## src/rtl/key_debounce_repeat.sv

```systemverilog
// key_debounce_repeat
//   Push-button front end. Each key channel synchronises its raw level,
//   debounces it and produces clean single-cycle press/release pulses, with
//   optional hold-to-autorepeat on the press pulse.
// Ports
//   clk            system clock, all logic on posedge
//   reset          asynchronous active-low reset
//   keys_in        raw asynchronous button levels, one bit per key
//   repeat_en      1 = autorepeat enabled on every channel
//   press_pulse    1-cycle pulse per accepted press and per repeat
//   release_pulse  1-cycle pulse per accepted release
//   held           debounced pressed level
module key_debounce_repeat #(
    parameter int N_KEYS          = 2,
    parameter int DEBOUNCE_CYCLES = 500000,
    parameter int REPEAT_DELAY    = 25000000,
    parameter int REPEAT_PERIOD   = 5000000,
    parameter int KEY_ACTIVE_LOW  = 1
) (
    input  logic              clk,
    input  logic              reset,
    input  logic [N_KEYS-1:0] keys_in,
    input  logic              repeat_en,
    output logic [N_KEYS-1:0] press_pulse,
    output logic [N_KEYS-1:0] release_pulse,
    output logic [N_KEYS-1:0] held
);

    localparam int MAX_DR  = (DEBOUNCE_CYCLES > REPEAT_DELAY) ? DEBOUNCE_CYCLES : REPEAT_DELAY;
    localparam int CNT_MAX = (MAX_DR > REPEAT_PERIOD) ? MAX_DR : REPEAT_PERIOD;
    localparam int CW      = (CNT_MAX < 2) ? 1 : $clog2(CNT_MAX + 1);

    localparam logic [CW-1:0] DB_LAST  = CW'(DEBOUNCE_CYCLES - 1);
    localparam logic [CW-1:0] RPT_DLY  = CW'(REPEAT_DELAY);
    localparam logic [CW-1:0] RPT_PER  = CW'(REPEAT_PERIOD);
    localparam logic          RELEASED = (KEY_ACTIVE_LOW != 0) ? 1'b1 : 1'b0;

    typedef enum logic [1:0] {
        IDLE      = 2'd0,
        PRESS_CHK = 2'd1,
        HELD      = 2'd2,
        REL_CHK   = 2'd3
    } state_t;

    logic [N_KEYS-1:0] sync1;
    logic [N_KEYS-1:0] sync2;
    logic [N_KEYS-1:0] p;

    // Sync flops reset to the released raw level so reset release never
    // looks like a press.
    always_ff @(posedge clk or negedge reset) begin
        if (!reset) begin
            sync1 <= {N_KEYS{RELEASED}};
            sync2 <= {N_KEYS{RELEASED}};
        end else begin
            sync1 <= keys_in;
            sync2 <= sync1;
        end
    end

    // Normalised level: 1 = pressed.
    always_comb begin
        p = (KEY_ACTIVE_LOW != 0) ? ~sync2 : sync2;
    end

    for (genvar k = 0; k < N_KEYS; k++) begin : g_ch
        state_t        state, state_n;
        logic [CW-1:0] cnt, cnt_n;
        logic [CW-1:0] rpt, rpt_n;
        logic [CW-1:0] rpt_inc;
        logic          first, first_n;
        logic          press_q, press_n;
        logic          rel_q, rel_n;
        logic          held_q, held_n;

        always_ff @(posedge clk or negedge reset) begin
            if (!reset) begin
                state   <= IDLE;
                cnt     <= '0;
                rpt     <= '0;
                first   <= 1'b1;
                press_q <= 1'b0;
                rel_q   <= 1'b0;
                held_q  <= 1'b0;
            end else begin
                state   <= state_n;
                cnt     <= cnt_n;
                rpt     <= rpt_n;
                first   <= first_n;
                press_q <= press_n;
                rel_q   <= rel_n;
                held_q  <= held_n;
            end
        end

        always_comb begin
            state_n = state;
            cnt_n   = cnt;
            rpt_n   = rpt;
            first_n = first;
            press_n = 1'b0;
            rel_n   = 1'b0;
            held_n  = held_q;
            rpt_inc = rpt + 1'b1;
            case (state)
                IDLE: begin
                    if (p[k]) begin
                        state_n = PRESS_CHK;
                        cnt_n   = '0;
                    end
                end
                PRESS_CHK: begin
                    if (!p[k]) begin
                        state_n = IDLE;
                    end else if (cnt == DB_LAST) begin
                        state_n = HELD;
                        press_n = 1'b1;
                        held_n  = 1'b1;
                        rpt_n   = '0;
                        first_n = 1'b1;
                    end else begin
                        cnt_n = cnt + 1'b1;
                    end
                end
                HELD: begin
                    if (!p[k]) begin
                        state_n = REL_CHK;
                        cnt_n   = '0;
                    end else if (repeat_en) begin
                        // First repeat waits the long delay, later ones the period.
                        if (rpt_inc == (first ? RPT_DLY : RPT_PER)) begin
                            press_n = 1'b1;
                            rpt_n   = '0;
                            first_n = 1'b0;
                        end else begin
                            rpt_n = rpt_inc;
                        end
                    end else begin
                        rpt_n   = '0;
                        first_n = 1'b1;
                    end
                end
                REL_CHK: begin
                    // rpt is left untouched here so a bounce resumes the repeat phase.
                    if (p[k]) begin
                        state_n = HELD;
                    end else if (cnt == DB_LAST) begin
                        state_n = IDLE;
                        rel_n   = 1'b1;
                        held_n  = 1'b0;
                    end else begin
                        cnt_n = cnt + 1'b1;
                    end
                end
                default: begin
                    state_n = IDLE;
                end
            endcase
        end

        assign press_pulse[k]   = press_q;
        assign release_pulse[k] = rel_q;
        assign held[k]          = held_q;
    end

endmodule

```

## config.mk

```make
export PLATFORM = asap7
export DESIGN_NAME = key_debounce_repeat
export DESIGN_NICKNAME = d
export VERILOG_FILES = /design/src/rtl/key_debounce_repeat.sv
export SDC_FILE = /design/constraint.sdc
export NUM_CORES = 1
export LEC_CHECK = 0
export ABC_AREA = 1
export BUFFER_PORTS_ARGS = -buffer_cell BUFx2_ASAP7_75t_R
export CAP_MARGIN = 20
export CORE_ASPECT_RATIO = 0.6
export CORE_MARGIN = 1
export CORE_UTILIZATION = 45
export CORNER = BC
export CTS_CLUSTER_DIAMETER = 25
export CTS_CLUSTER_SIZE = 14
export DETAILED_ROUTE_END_ITERATION = 7
export MAX_ROUTING_LAYER = M5
export PLACE_DENSITY_LB_ADDON = 0.08
export SKIP_LAST_GASP = 1
export SLEW_MARGIN = 10
export SYNTH_ARGS = -nofsm -noshare
export SYNTH_HDL_FRONTEND = slang
export SYNTH_SLANG_ARGS = --single-unit
```

## constraint.sdc

```tcl
# times in ps, capacitances in fF
create_clock -name clk -period 370 [get_ports clk]
set_input_delay 74 -clock clk [delete_from_list [all_inputs] [get_ports clk]]
set_output_delay 74 -clock clk [all_outputs]
set_load 3 [all_outputs]
```

Word-level counts from Yosys, hierarchy flattened
Index checks and enable logic that the tools add are counted. Widths: inputs -> output; s select.

Add/sub/neg operators: 4. Eq/ne operators: 30. Mux-type cells: 74. Bitwise logic cells: 1. Reductions and logical operators: 16.

Operators with widths (count): $mux 25 (22); $pmux 25 s4 (2); $add 25x1->25 const B (4); $pmux 25 s2 (2); $eq 25x19->1 const B (2); $eq 25x25->1 (2); $mux 1 (28); $ne 2x2->1 const B (14); $mux 2 (12); $reduce_and 4->1 (6); $reduce_and 5->1 (4); $ne 3x3->1 const B (6); $pmux 2 s4 (2); $pmux 1 s2 (6); $eq 2x2->1 const B (4); $reduce_bool 2->1 (4); $eq 2x1->1 const B (2); $logic_not 2->1 (2); $not 2->2 (1).

Register bits after elaboration: 116. Input bits: 5. Output and inout port bits: 6. Word-level logic and storage cells: 141.

Logic depth before layout (Yosys ltp)
Gate-level depths: netlist of the first run.

Word-level depth: 6. Depth in mapped cells: 15.

Least setup slack after synthesis of the first run
OpenSTA, ideal clock, no wires.

Kind: reg2reg. Start: register g_ch[0].rpt[0]. End: register g_ch[0].rpt[17]. Library setup time: 15.3 ps. Arrival time: 294.5 ps. Required time: 354.7 ps. Setup slack: 60.3 ps. Stages on the path, launching flop included: 14. Buffers on the path: 1. Path through: DFFASRHQNx1 NOR2x2 NAND2x2 NOR2x2 NAND3x1 NOR3x1 XOR2x2 NOR2x1 NAND2x1 NOR2x1 AOI21x1 NAND2x2 BUFx12f OAI21x1.

Word-level cells in the longest chain between the ends: 6.

Ends and longest elaborated chain: start, declared (RTL line 69) `logic [CW-1:0] rpt, rpt_n;`; start signal, assigned (RTL line 88) `rpt <= rpt_n;`; $add 25x1->25 (*) (RTL line 104) `rpt_inc = rpt + 1'b1;`; $eq 25x25->1 (RTL line 131) `if (rpt_inc == (first ? RPT_DLY : RPT_PER)) begin`; $mux 25 (*) (RTL line 131); $mux 25 (*) (RTL line 129) `end else if (repeat_en) begin`; $mux 25 (*) (RTL line 126) `if (!p[k]) begin`; $pmux 25 s2 (*) (RTL line 105) `case (state)`.

Every way passes the cells marked *; elsewhere a longest branch is shown, timed or not. The select of a mux whose other input is x is not followed. A chain may end at the register's enable or synchronous reset.

Worst setup path after layout of the first run
Start: register g_ch[1].rpt[0]. End: register g_ch[1].rpt[17].

Word-level cells in the longest chain between the ends: 6.

Ends and longest elaborated chain (RTL line): start, declared (69); start signal, assigned (88); $add 25x1->25 (*) (104); $eq 25x25->1 (131); $mux 25 (*) (131); $mux 25 (*) (129); $mux 25 (*) (126); $pmux 25 s2 (*) (105).

Marked as above.

==> run summary, run 1 <==
status -> finished clean
minimum clock period -> 338 ps
largest net degree at the start of global routing -> 60
Synth cell types -> 35
M2 Routed Length -> 1070 um
critical path fanouts, max -> 19
Comb power frac -> 14.3%
Worst Hold Margin -> 9.34 ps
Cell Int Power -> 721 uW
Clock Skews -> 5.66 ps
Setup crit end kind -> flop
Synth async-reset ratio -> 100%
Post CTS Setup Buffer Count -> 0
Final nets -> 1070
Core Rows -> 46
Synth top cells by count -> 149 x INVx1, 141 x NAND2x1, 132 x NOR2x1
core area -> 261 um2
area leader, netlist -> DFFASRHQNx1
Total Wirelength -> 2080 um
# port buffers -> 10
die area -> 338 um2
Wirelength per Cell -> 1.78 um
Clock Tree Root -> BUFx4
Pwr per Cell Area -> 7910 nW/um2
die width -> 23.1 um
M3 wire len -> 855 um
global placer's final weighted congestion -> 0.586
Final Hold Vio Count -> 0
Startpoint Class -> flop
CTS resizes -> 0
vias in the first global route -> 6819
antenna violation net count after detailed routing -> 0
total of max-cap violations -> 0
Crit-path slowest cell -> DFFASRHQNx1
Crit Path Category -> reg2reg
top_reg_cell synth -> DFFASRHQNx1
clock-pin slew on the worst setup and hold paths -> 11 ps
CTS tree -> built
most common cell in the netlist -> INVx1
Slew @ Worst Pin -> 196 ps
post-synth top area share -> 36.6%
DR WL M4 -> 120 um
worst min path class -> in2reg
switching share of total power -> 31.4%
fmax -> 2.95 GHz
Avg Cell Area, Syn -> 0.129 um2
slowest cell delay on critical path -> 54 ps
CP arrival -> 386 ps
setup TNS -> 0 ps
clock latency on the worst-skew pair -> 64 ps
Sink Count -> 116
Residual DRC -> 0
RSZ-0062 raised after global routing -> false
first-pass GRT wire length -> 3430 um
global-route usage over all layers -> 10.4%
Setup-failing EPs final -> 0
Critical Path RT -> 417 ps
flops & latches, synth -> 116
leak pwr -> 67.2 nW
fillcell total -> 1431
CTS Hold Buffers Added -> 0
# H-tree levels -> 4
# IOs -> 11
vias per cell -> 6.61
CTS Buf Count -> 17
global-route congestion overflow total -> 0
synth top area cells -> DFFASRHQNx1 37%, NAND2x1 10%, NOR2x1 9.6%, OAI21x1 7.2%, INVx1 5.4%
area grow syn2layout -> 10.7%
share of layout cells above drive strength 1 -> 16.8%
die height -> 14.7 um
Post-Syn Instances -> 931
DPL Wire Length -> 1570 um
sequential power share -> 31.1%
synthesized area -> 120 um2
cell repeated most along the worst path -> NAND2x1
sequential share of the synthesized area -> 36.6%
Antenna Diode Count -> 0
Vias -> 7732
Slew Limit Headroom -> 38.7%
router iterations before antenna repair -> 3
Starting Density -> 46.0%
Max IR drop VDD -> 5.12 mV
crit path cell chain -> NOR2x2 -> NAND2x1 -> NOR2x1 -> NAND3x1 -> NOR2x1 -> NAND2x1 -> XOR2x2 -> NAND2x1 -> NOR3x1 -> AOI21x1 -> NAND2x2 -> OAI21x1
fin crit share -> 91.5%
synth warn -> 1
net switching power -> 330 uW
clock share of power -> 54.7%
DR iter-0 viols -> 180
clk buf depth -> 2
Slew Viols, Final -> 0
## metrics by stage
step	setup WS (ps)	utilization [%]	std cells	power [mW]	instance area [um2]
after floorplan	60.3	-	1046	0.459	125
after global placement	42.5	48.9	1138	0.483	128
after detailed placement	36.5	48.9	1138	0.483	128
after CTS	35.2	51.0	1170	1.06	133
after global routing	20.9	51.0	1170	1.09	133
final	31.5	51.0	1170	1.05	133
## metal layers
| metal | part of all wire (%) | track usage (%) |
|---|---|---|
| M4 | 5.8 | 1.98 |
| M6 | 0 | - |
| M5 | 1.3 | 1.94 |
| M3 | 41 | 12.6 |
| M2 | 52 | 22.9 |
| M7 | 0 | - |
## layout by cell type, fill, tap and decap left out, types with 2 or more instances in the layout
| cell type | instances |
|---|---|
| AND2x2 | 25 |
| AND3x1 | 34 |
| AND4x1 | 11 |
| AND5x1 | 2 |
| AO21x1 | 29 |
| AO21x2 | 2 |
| AO32x1 | 11 |
| AOI21x1 | 36 |
| BUFx10 | 16 |
| BUFx12 | 3 |
| BUFx2 | 13 |
| BUFx3 | 14 |
| BUFx8 | 3 |
| DFFASRHQNx1 | 116 |
| INVx1 | 149 |
| INVx2 | 2 |
| INVx3 | 3 |
| INVx4 | 3 |
| NAND2x1 | 141 |
| NAND2x2 | 14 |
| NAND3x1 | 26 |
| NAND3x2 | 2 |
| NOR2x1 | 132 |
| NOR2x2 | 10 |
| NOR3x1 | 8 |
| OA21x2 | 22 |
| OAI21x1 | 74 |
| OAI22x1 | 3 |
| OR2x2 | 10 |
| OR3x1 | 3 |
| OR4x1 | 5 |
| TIEHIx1 | 116 |
| XNOR2x2 | 2 |
| XOR2x2 | 31 |
## flip-flops by register name, indices dropped and copies added, names as in the netlist
| register | cells |
|---|---|
| g_ch.cnt | 50 |
| g_ch.rpt | 50 |
| g_ch.state | 4 |
| g_ch.first | 2 |
| g_ch.held_q | 2 |
| g_ch.press_q | 2 |
| g_ch.rel_q | 2 |
| sync1 | 2 |
| sync2 | 2 |
## path summary, 6_finish.rpt
kind,start,end,slack (ps),cells after the start
max,g_ch[1].rpt[0]$_DFFE_PN0P_,g_ch[1].rpt[17]$_DFFE_PN0P_,32,12
min,keys_in[1],sync1[1]$_DFF_PN1_,9,1
max reg2reg,g_ch[1].rpt[0]$_DFFE_PN0P_,g_ch[1].rpt[17]$_DFFE_PN0P_,32,12
min reg2reg,sync1[1]$_DFF_PN1_,sync2[1]$_DFF_PN1_,32,1
max in group asynchronous,reset,g_ch[1].rpt[8]$_DFFE_PN0P_,243,2
min in group asynchronous,reset,g_ch[1].cnt[9]$_DFFE_PN0P_,27,1
## critical path, delay by kind of cell (launching register included)
family,cells,cell delay (ps)
simple gates,9,185
flops,1,54
compound gates,2,46
xor+xnor,1,27
## power by group through the flow
| stage | combinational, mW | clock, mW | sequential (mW) |
|---|---|---|---|
| after CTS | 0.151 | 0.584 | 0.327 |
| after floorplan | 0.131 | 0 | 0.327 |
| after global routing | 0.160 | 0.602 | 0.328 |
| final | 0.150 | 0.575 | 0.327 |
| after global placement | 0.150 | 0 | 0.333 |
| after detailed placement | 0.150 | 0 | 0.333 |
## logic make-up after synthesis
logic type / synth area share [%]
AND/OR/NAND/NOR: 35.1
AO/OA/AOI/OAI: 16.4
buffers and inverters: 7.45
flip-flops: 36.6
XOR/XNOR: 4.41
other: 0.0364
## area by class of cell
| class | count | area, um2 | share of cell area (%) |
|---|---|---|---|
| clock buffer | 27 | 4.88 | 3.67 |
| inverter | 153 | 6.78 | 5.10 |
| clock inverter | 5 | 0.437 | 0.329 |
| tap | 92 | 2.68 | 2.02 |
| sequential | 116 | 44.0 | 33.1 |
| tie | 116 | 5.07 | 3.82 |
| timing repair buffer | 24 | 2.03 | 1.52 |
| multi-input combinational | 637 | 67.1 | 50.5 |
Power figures use the tool's default switching activity.
==> run 2: changes to the inputs <==
- HOLD_SLACK_MARGIN: not set -> 15.0
==> run 2 against run 1 <==
Compared with the run above: total power about the same; setup slack improved by 0.15 ps; maximum frequency about the same; global-route usage unchanged; cell count increased by 0.17%; utilization increased by 0.056 points; largest cell class unchanged.
==> run summary, run 2 (same netlist as run 1, synthesis figures left out) <==
status -> finished clean
Pwr per Cell Area -> 7900 nW/um2 (about the same)
register area -> 44.0 um2 (unchanged)
Critical Path RT -> 417 ps (about the same)
# IOs -> 11 (unchanged)
Setup crit end kind -> flop
gr busiest metal -> M2
critical path fanouts, max -> 19 (unchanged)
minimum clock period -> 338 ps (-0.149 ps)
total of max-cap violations -> 0 (unchanged)
cell count after placement -> 1138 (unchanged)
clock-pin slew on the worst setup and hold paths -> 11 ps (about the same)
commonest non-fill, non-tap cell in the layout -> INVx1
# port buffers -> 10 (unchanged)
Post CTS Setup Buffer Count -> 0 (unchanged)
clk buf depth -> 2 (unchanged)
vias in the first global route -> 6826 (+0.10%)
most frequent cells in the layout -> 149 x INVx1, 141 x NAND2x1, 132 x NOR2x1, 116 x DFFASRHQNx1, 116 x TIEHIx1
worst min path class -> in2reg
CTS tree -> built
Total Wirelength -> 2070 um (-0.19%)
Clock Skews -> 5.65 ps (-0.00536 ps)
final non-filler cell total -> 1172 (+0.17%)
Setup-failing EPs final -> 0 (unchanged)
Worst R2R End -> g_ch[1].rpt[17]$_DFFE_PN0P_
Largest regs -> g_ch.cnt x50, g_ch.rpt x50, g_ch.state x4
global-route usage over all layers -> 10.4% (unchanged)
share of layout cells above drive strength 1 -> 16.9% (+0.15 points)
Clock Tree Root -> BUFx4
CP arrival -> 386 ps (about the same)
Slew @ Worst Pin -> 194 ps (-2.62 ps)
RSZ-0062 raised after global routing -> false
M4 GRT Util -> 1.98% (unchanged)
global placer's final weighted congestion -> 0.586 (unchanged)
fmax -> 2.96 GHz (about the same)
vias per cell -> 6.64 (+0.51%)
global-route congestion overflow total -> 0 (unchanged)
largest net degree at the start of global routing -> 60 (unchanged)
Sink Count -> 116 (unchanged)
routing usage on M3 -> 12.6% (unchanged)
die area -> 338 um2 (unchanged)
die width -> 23.1 um (unchanged)
Residual DRC -> 0 (unchanged)
Antenna Diode Count -> 0 (unchanged)
Starting Density -> 46.0% (unchanged)
core area -> 261 um2 (unchanged)
# H-tree levels -> 4 (unchanged)
GRT M2 Usage -> 22.9% (unchanged)
Slew Limit Headroom -> 39.5% (+0.82 points)
CTS resizes -> 0 (unchanged)
R2R cell count -> 12 (unchanged)
Crit Path Category -> reg2reg
flop-to-flop setup slack -> 32 ps (about the same)
fillcell total -> 1431 (unchanged)
R2R Path Start -> g_ch[1].rpt[0]$_DFFE_PN0P_
Max IR drop VDD -> 5.11 mV (about the same)
router iterations before antenna repair -> 2 (-1)
DR iter-0 viols -> 185 (+2.8%)
leak pwr -> 67.3 nW (+0.13%)
Slew Viols, Final -> 0 (unchanged)
fin crit share -> 91.4% (about the same)
worst slack, placed -> 36.5 ps (unchanged)
CTS Hold Buffers Added -> 2 (+2)
DPL Wire Length -> 1570 um (unchanged)
clock latency on the worst-skew pair -> 64 ps (about the same)
capture point of the worst path -> g_ch[1].rpt[17]$_DFFE_PN0P_
Final nets -> 1072 (+0.19%)
antenna violation net count after detailed routing -> 0 (unchanged)
setup TNS -> 0 ps (unchanged)
Final Hold Vio Count -> 0 (unchanged)
Final WS setup -> 31.7 ps (+0.149 ps)
Startpoint Class -> flop
Critical Path Start -> g_ch[1].rpt[0]$_DFFE_PN0P_
area grow syn2layout -> 10.9%
Vias -> 7785 (+0.69%)
CTS Buf Count -> 17 (unchanged)
die height -> 14.7 um (unchanged)
Wirelength per Cell -> 1.77 um (-0.36%)
first-pass GRT wire length -> 3430 um (unchanged)
area taken by multi-input logic gates -> 67.1 um2 (unchanged)
Core Rows -> 46 (unchanged)
-- run 2: changes by cell type in the layout (fill, tap and decap cells not counted), sizes merged --
cell,delta
BUF,+2
-- run 2: area by class of cell --
| cell class | count | share of cell area (%) |
|---|---|---|
| Clock buffer | 27 | 3.67 |
| Multi-Input combinational cell | 637 | 50.4 |
| Tie cell | 116 | 3.81 |
| Tap cell | 92 | 2.02 |
| Timing Repair Buffer | 26 | 1.63 |
| Inverter | 153 | 5.09 |
| Sequential cell | 116 | 33.0 |
| Clock inverter | 5 | 0.329 |
-- run 2: worst max-delay path, stage by stage (launching register included) --
cell         delay, ps
DFFASRHQNx1         54
NOR2x2              19
NAND2x1             16
NOR2x1              20
NAND3x1             25
NOR2x1              18
NAND2x1             19
XOR2x2              27
NAND2x1             12
NOR3x1              14
AOI21x1             28
NAND2x2             41
OAI21x1             18
-- run 2: metrics by stage --
step | hold WS [ps] | power [mW] | cell area, um2 | util (%)
after floorplan | 30.8 | 0.459 | 125 | -
after global placement | 33.6 | 0.483 | 128 | 48.9
after detailed placement | 33.7 | 0.483 | 128 | 48.9
after CTS | 17.4 | 1.06 | 133 | 51.0
after global routing | 16.2 | 1.09 | 133 | 51.0
final | 21.2 | 1.05 | 133 | 51.0
-- run 2: routing by layer --
metal  part of all wire, %  wire length, um
M2                      52             1070
M3                      41              858
M4                     5.6              116
M5                     1.4               28
M6                       0                0
M7                       0                0
-- run 2: how the worst min path moves through the flow --
| stage | startpoint | to | slack [ps] | depth (start not counted) |
|---|---|---|---|---|
| 6_report | keys_in[1] | sync1[1]$_DFF_PN1_ | 21 | 2 |
| 2_1_floorplan | sync1[0]$_DFF_PN1_ | sync2[0]$_DFF_PN1_ | 31 | 1 |
| 3_3_place_gp | sync1[1]$_DFF_PN1_ | sync2[1]$_DFF_PN1_ | 34 | 1 |
| 4_1_cts | keys_in[1] | sync1[1]$_DFF_PN1_ | 17 | 2 |
| 5_1_grt | keys_in[1] | sync1[1]$_DFF_PN1_ | 16 | 2 |
| 3_5_place_dp | sync1[1]$_DFF_PN1_ | sync2[1]$_DFF_PN1_ | 34 | 1 |
-- run 2: report_power, final --
part	internal (mW)	switching, mW
Sequential	0.303	0.0234
Combinational	0.0507	0.0997
Clock	0.367	0.207
Total	0.721	0.330
==> run 3: changes to the inputs <==
- ABC_AREA: 1 -> not set
- CORE_UTILIZATION: 45 -> 30
==> run 3 against run 2 <==
Compared with the run above: count of clock-buffer cells in the layout down 1; via count up 1.2%; register-to-register slack worse by 14 ps; largest power group unchanged; first-iteration DRC count down 2.2%; maximum frequency down 3.9%; clock power up 33%; area after synthesis down 11%; combinational power down 62%; clock skew up 0.57 ps; die area up 30%.
==> run summary, run 3 <==
CP arrival -> 406 ps (+20 ps)
area taken by multi-input logic gates -> 55.6 um2 (-17%)
Slew Limit Headroom -> 50.3% (+11 points)
global-route usage over all layers -> 8.67% (-1.7 points)
total of max-cap violations -> 0 (unchanged)
Setup crit end kind -> flop
Synth top cells by count -> 116 x DFFASRHQNx1, 76 x INVx1, 59 x AO21x1
Core Rows -> 53 (+15%)
core area -> 348 um2 (+33%)
Synth cell types -> 39 (+11%)
sequential share of the synthesized area -> 41.1% (+4.5 points)
largest net degree at the start of global routing -> 56 (-6.7%)
flops & latches, synth -> 116 (unchanged)
register area -> 44.0 um2 (unchanged)
area leader, netlist -> DFFASRHQNx1
fin crit share -> 95.2% (+3.8 points)
synth top area cells -> DFFASRHQNx1 41%, AO21x1 4.8%, OAI21x1 4.0%, AND3x1 3.5%, OR3x1 3.5%
Slew Viols, Final -> 0 (unchanged)
Setup-failing EPs final -> 0 (unchanged)
Residual DRC -> 0 (unchanged)
clock latency on the worst-skew pair -> 62 ps (-2 ps)
clk buf depth -> 2 (unchanged)
Largest regs -> g_ch.cnt x50, g_ch.rpt x50, g_ch.state x4
Final Power -> 1.12 mW (+6.9%)
DPL Wire Length -> 1630 um (+4.0%)
Final Hold Vio Count -> 0 (unchanged)
DR iter-0 viols -> 181 (-2.2%)
vias in the first global route -> 6667 (-2.3%)
M4 GRT Util -> 1.99% (+0.012 points)
Avg Cell Area, Syn -> 0.138 um2 (+7.2%)
leak pwr -> 68.4 nW (+1.6%)
Sink Count -> 116 (unchanged)
Max IR drop VDD -> 4.04 mV (-21%)
# IOs -> 11 (unchanged)
gr busiest metal -> M2
Final nets -> 910 (-15%)
post-synth top area share -> 41.1% (+4.5 points)
Total Wirelength -> 2390 um (+15%)
GRT M2 Usage -> 20.2% (-2.7 points)
Startpoint Class -> flop
antenna violation net count after detailed routing -> 0 (unchanged)
Post-Syn Instances -> 774 (-17%)
Starting Density -> 30.8% (-15 points)
die height -> 16.6 um (+13%)
most frequent cells in the layout -> 116 x DFFASRHQNx1, 116 x TIEHIx1, 76 x INVx1, 59 x AO21x1
Worst Hold Margin -> 23.0 ps (+1.82 ps)
minimum clock period -> 352 ps (+13.9 ps)
Synth async-reset ratio -> 100% (unchanged)
die area -> 438 um2 (+30%)
status -> finished clean
share of layout cells above drive strength 1 -> 25.6% (+8.7 points)
area grow syn2layout -> 14.3%
router iterations before antenna repair -> 4 (+2)
die width -> 26.4 um (+14%)
fillcell total -> 1728 (+21%)
routing usage on M3 -> 9.67% (-2.9 points)
first-pass GRT wire length -> 3710 um (+8.4%)
Post CTS Setup Buffer Count -> 0 (unchanged)
vias per cell -> 7.69 (+16%)
RSZ-0062 raised after global routing -> false
global placer's final weighted congestion -> 0.616 (+5.1%)
final non-filler cell total -> 1024 (-13%)
CTS tree -> built
global-route congestion overflow total -> 0 (unchanged)
Vias -> 7877 (+1.2%)
synthesized area -> 107 um2 (-11%)
Pwr per Cell Area -> 9200 nW/um2 (+16%)
Slew @ Worst Pin -> 159 ps (-34.5 ps)
top_reg_cell synth -> DFFASRHQNx1
Clock Tree Root -> BUFx8
# port buffers -> 10 (unchanged)
fmax -> 2.84 GHz (-3.9%)
cell count after placement -> 990 (-13%)
most common cell in the netlist -> DFFASRHQNx1
Wirelength per Cell -> 2.34 um (+32%)
Antenna Diode Count -> 0 (unchanged)
# H-tree levels -> 4 (unchanged)
Critical Path RT -> 424 ps (+6 ps)
clock-pin slew on the worst setup and hold paths -> 9 ps (about the same)
Crit Path Category -> reg2reg
worst min path class -> in2reg
synth warn -> 1 (unchanged)
setup TNS -> 0 ps (unchanged)
Clock Skews -> 6.22 ps (+0.568 ps)
CTS Buf Count -> 17 (unchanged)
critical path fanouts, max -> 11 (-8)
-- run 3: metal layers --
layer | vias up | part of all wire (%) | routed length, um
M3 | 265 | 39 | 930
M1 | 2962 | - | -
M5 | 0 | 0.92 | 22
M4 | 19 | 4.8 | 115
M7 | - | 0 | 0
M2 | 4631 | 55 | 1330
M6 | 0 | 0 | 0
-- run 3: worst max-delay path, stage by stage (launching register included) --
cell and delay [ps]:
DFFASRHQNx1 49, OR5x1 42, OR3x1 41, OR4x2 40, XNOR2x1 19, OR5x1 34, OR5x2 56, BUFx3 25
AND4x2 15, AO221x1 22
-- run 3: cell type report --
type,instances,share of cell area [%]
tie cells,116,4.15
well taps,106,2.53
inverters,76,2.72
multi-input cells,532,45.5
clock buffers,26,5.51
clock inverters,6,0.394
repair buffers,46,3.26
flip-flops and latches,116,36.0
-- run 3: final timing paths --
check	depth (start not counted)	slack, ps	end	from
hold reg to reg	1	32	sync2[1]$_DFF_PN1_	sync1[1]$_DFF_PN1_
setup reg to reg	9	18	g_ch[1].rpt[12]$_DFFE_PN0P_	g_ch[1].rpt[11]$_DFFE_PN0P_
hold / removal	2	23	sync1[0]$_DFF_PN1_	keys_in[0]
max in group asynchronous	2	241	g_ch[1].cnt[13]$_DFFE_PN0P_	reset
setup / recovery	9	18	g_ch[1].rpt[12]$_DFFE_PN0P_	g_ch[1].rpt[11]$_DFFE_PN0P_
min in group asynchronous	1	31	g_ch[0].rpt[21]$_DFFE_PN0P_	reset
-- run 3: repair_timing --
item                                   CTS  global route
hold buffers                             2             0
endpoints found under the hold margin    2             0
resized for setup                        0             0
-- run 3: power by group --
| group | total [mW] | switching [mW] | internal, mW |
|---|---|---|---|
| combinational | 0.0570 | 0.0376 | 0.0194 |
| clock | 0.764 | 0.247 | 0.518 |
| sequential | 0.303 | 0.0118 | 0.291 |
-- run 3: metrics by stage --
| stage | area [um2] | setup slack, ps | utilization [%] |
|---|---|---|---|
| 4_1_cts | 122 | 18.6 | 35.2 |
| 5_1_grt | 122 | 9.30 | 35.2 |
| 3_3_place_gp | 115 | 24.7 | 33.0 |
| 2_1_floorplan | 112 | 49.7 | - |
| 6_report | 122 | 17.8 | 35.2 |
| 3_5_place_dp | 115 | 23.5 | 33.0 |
-- run 3: cell families (layout without fill, tap and decap cells) --
| group | count (synthesis) | count (layout) | synth area share (%) |
|---|---|---|---|
| other cells | 1 | 116 | 0.0409 |
| xor+xnor | 24 | 24 | 3.61 |
| flops | 116 | 116 | 41.1 |
| simple gates | 322 | 322 | 29.4 |
| compound gates | 186 | 186 | 19.0 |
| buf+inv | 125 | 154 | 6.83 |
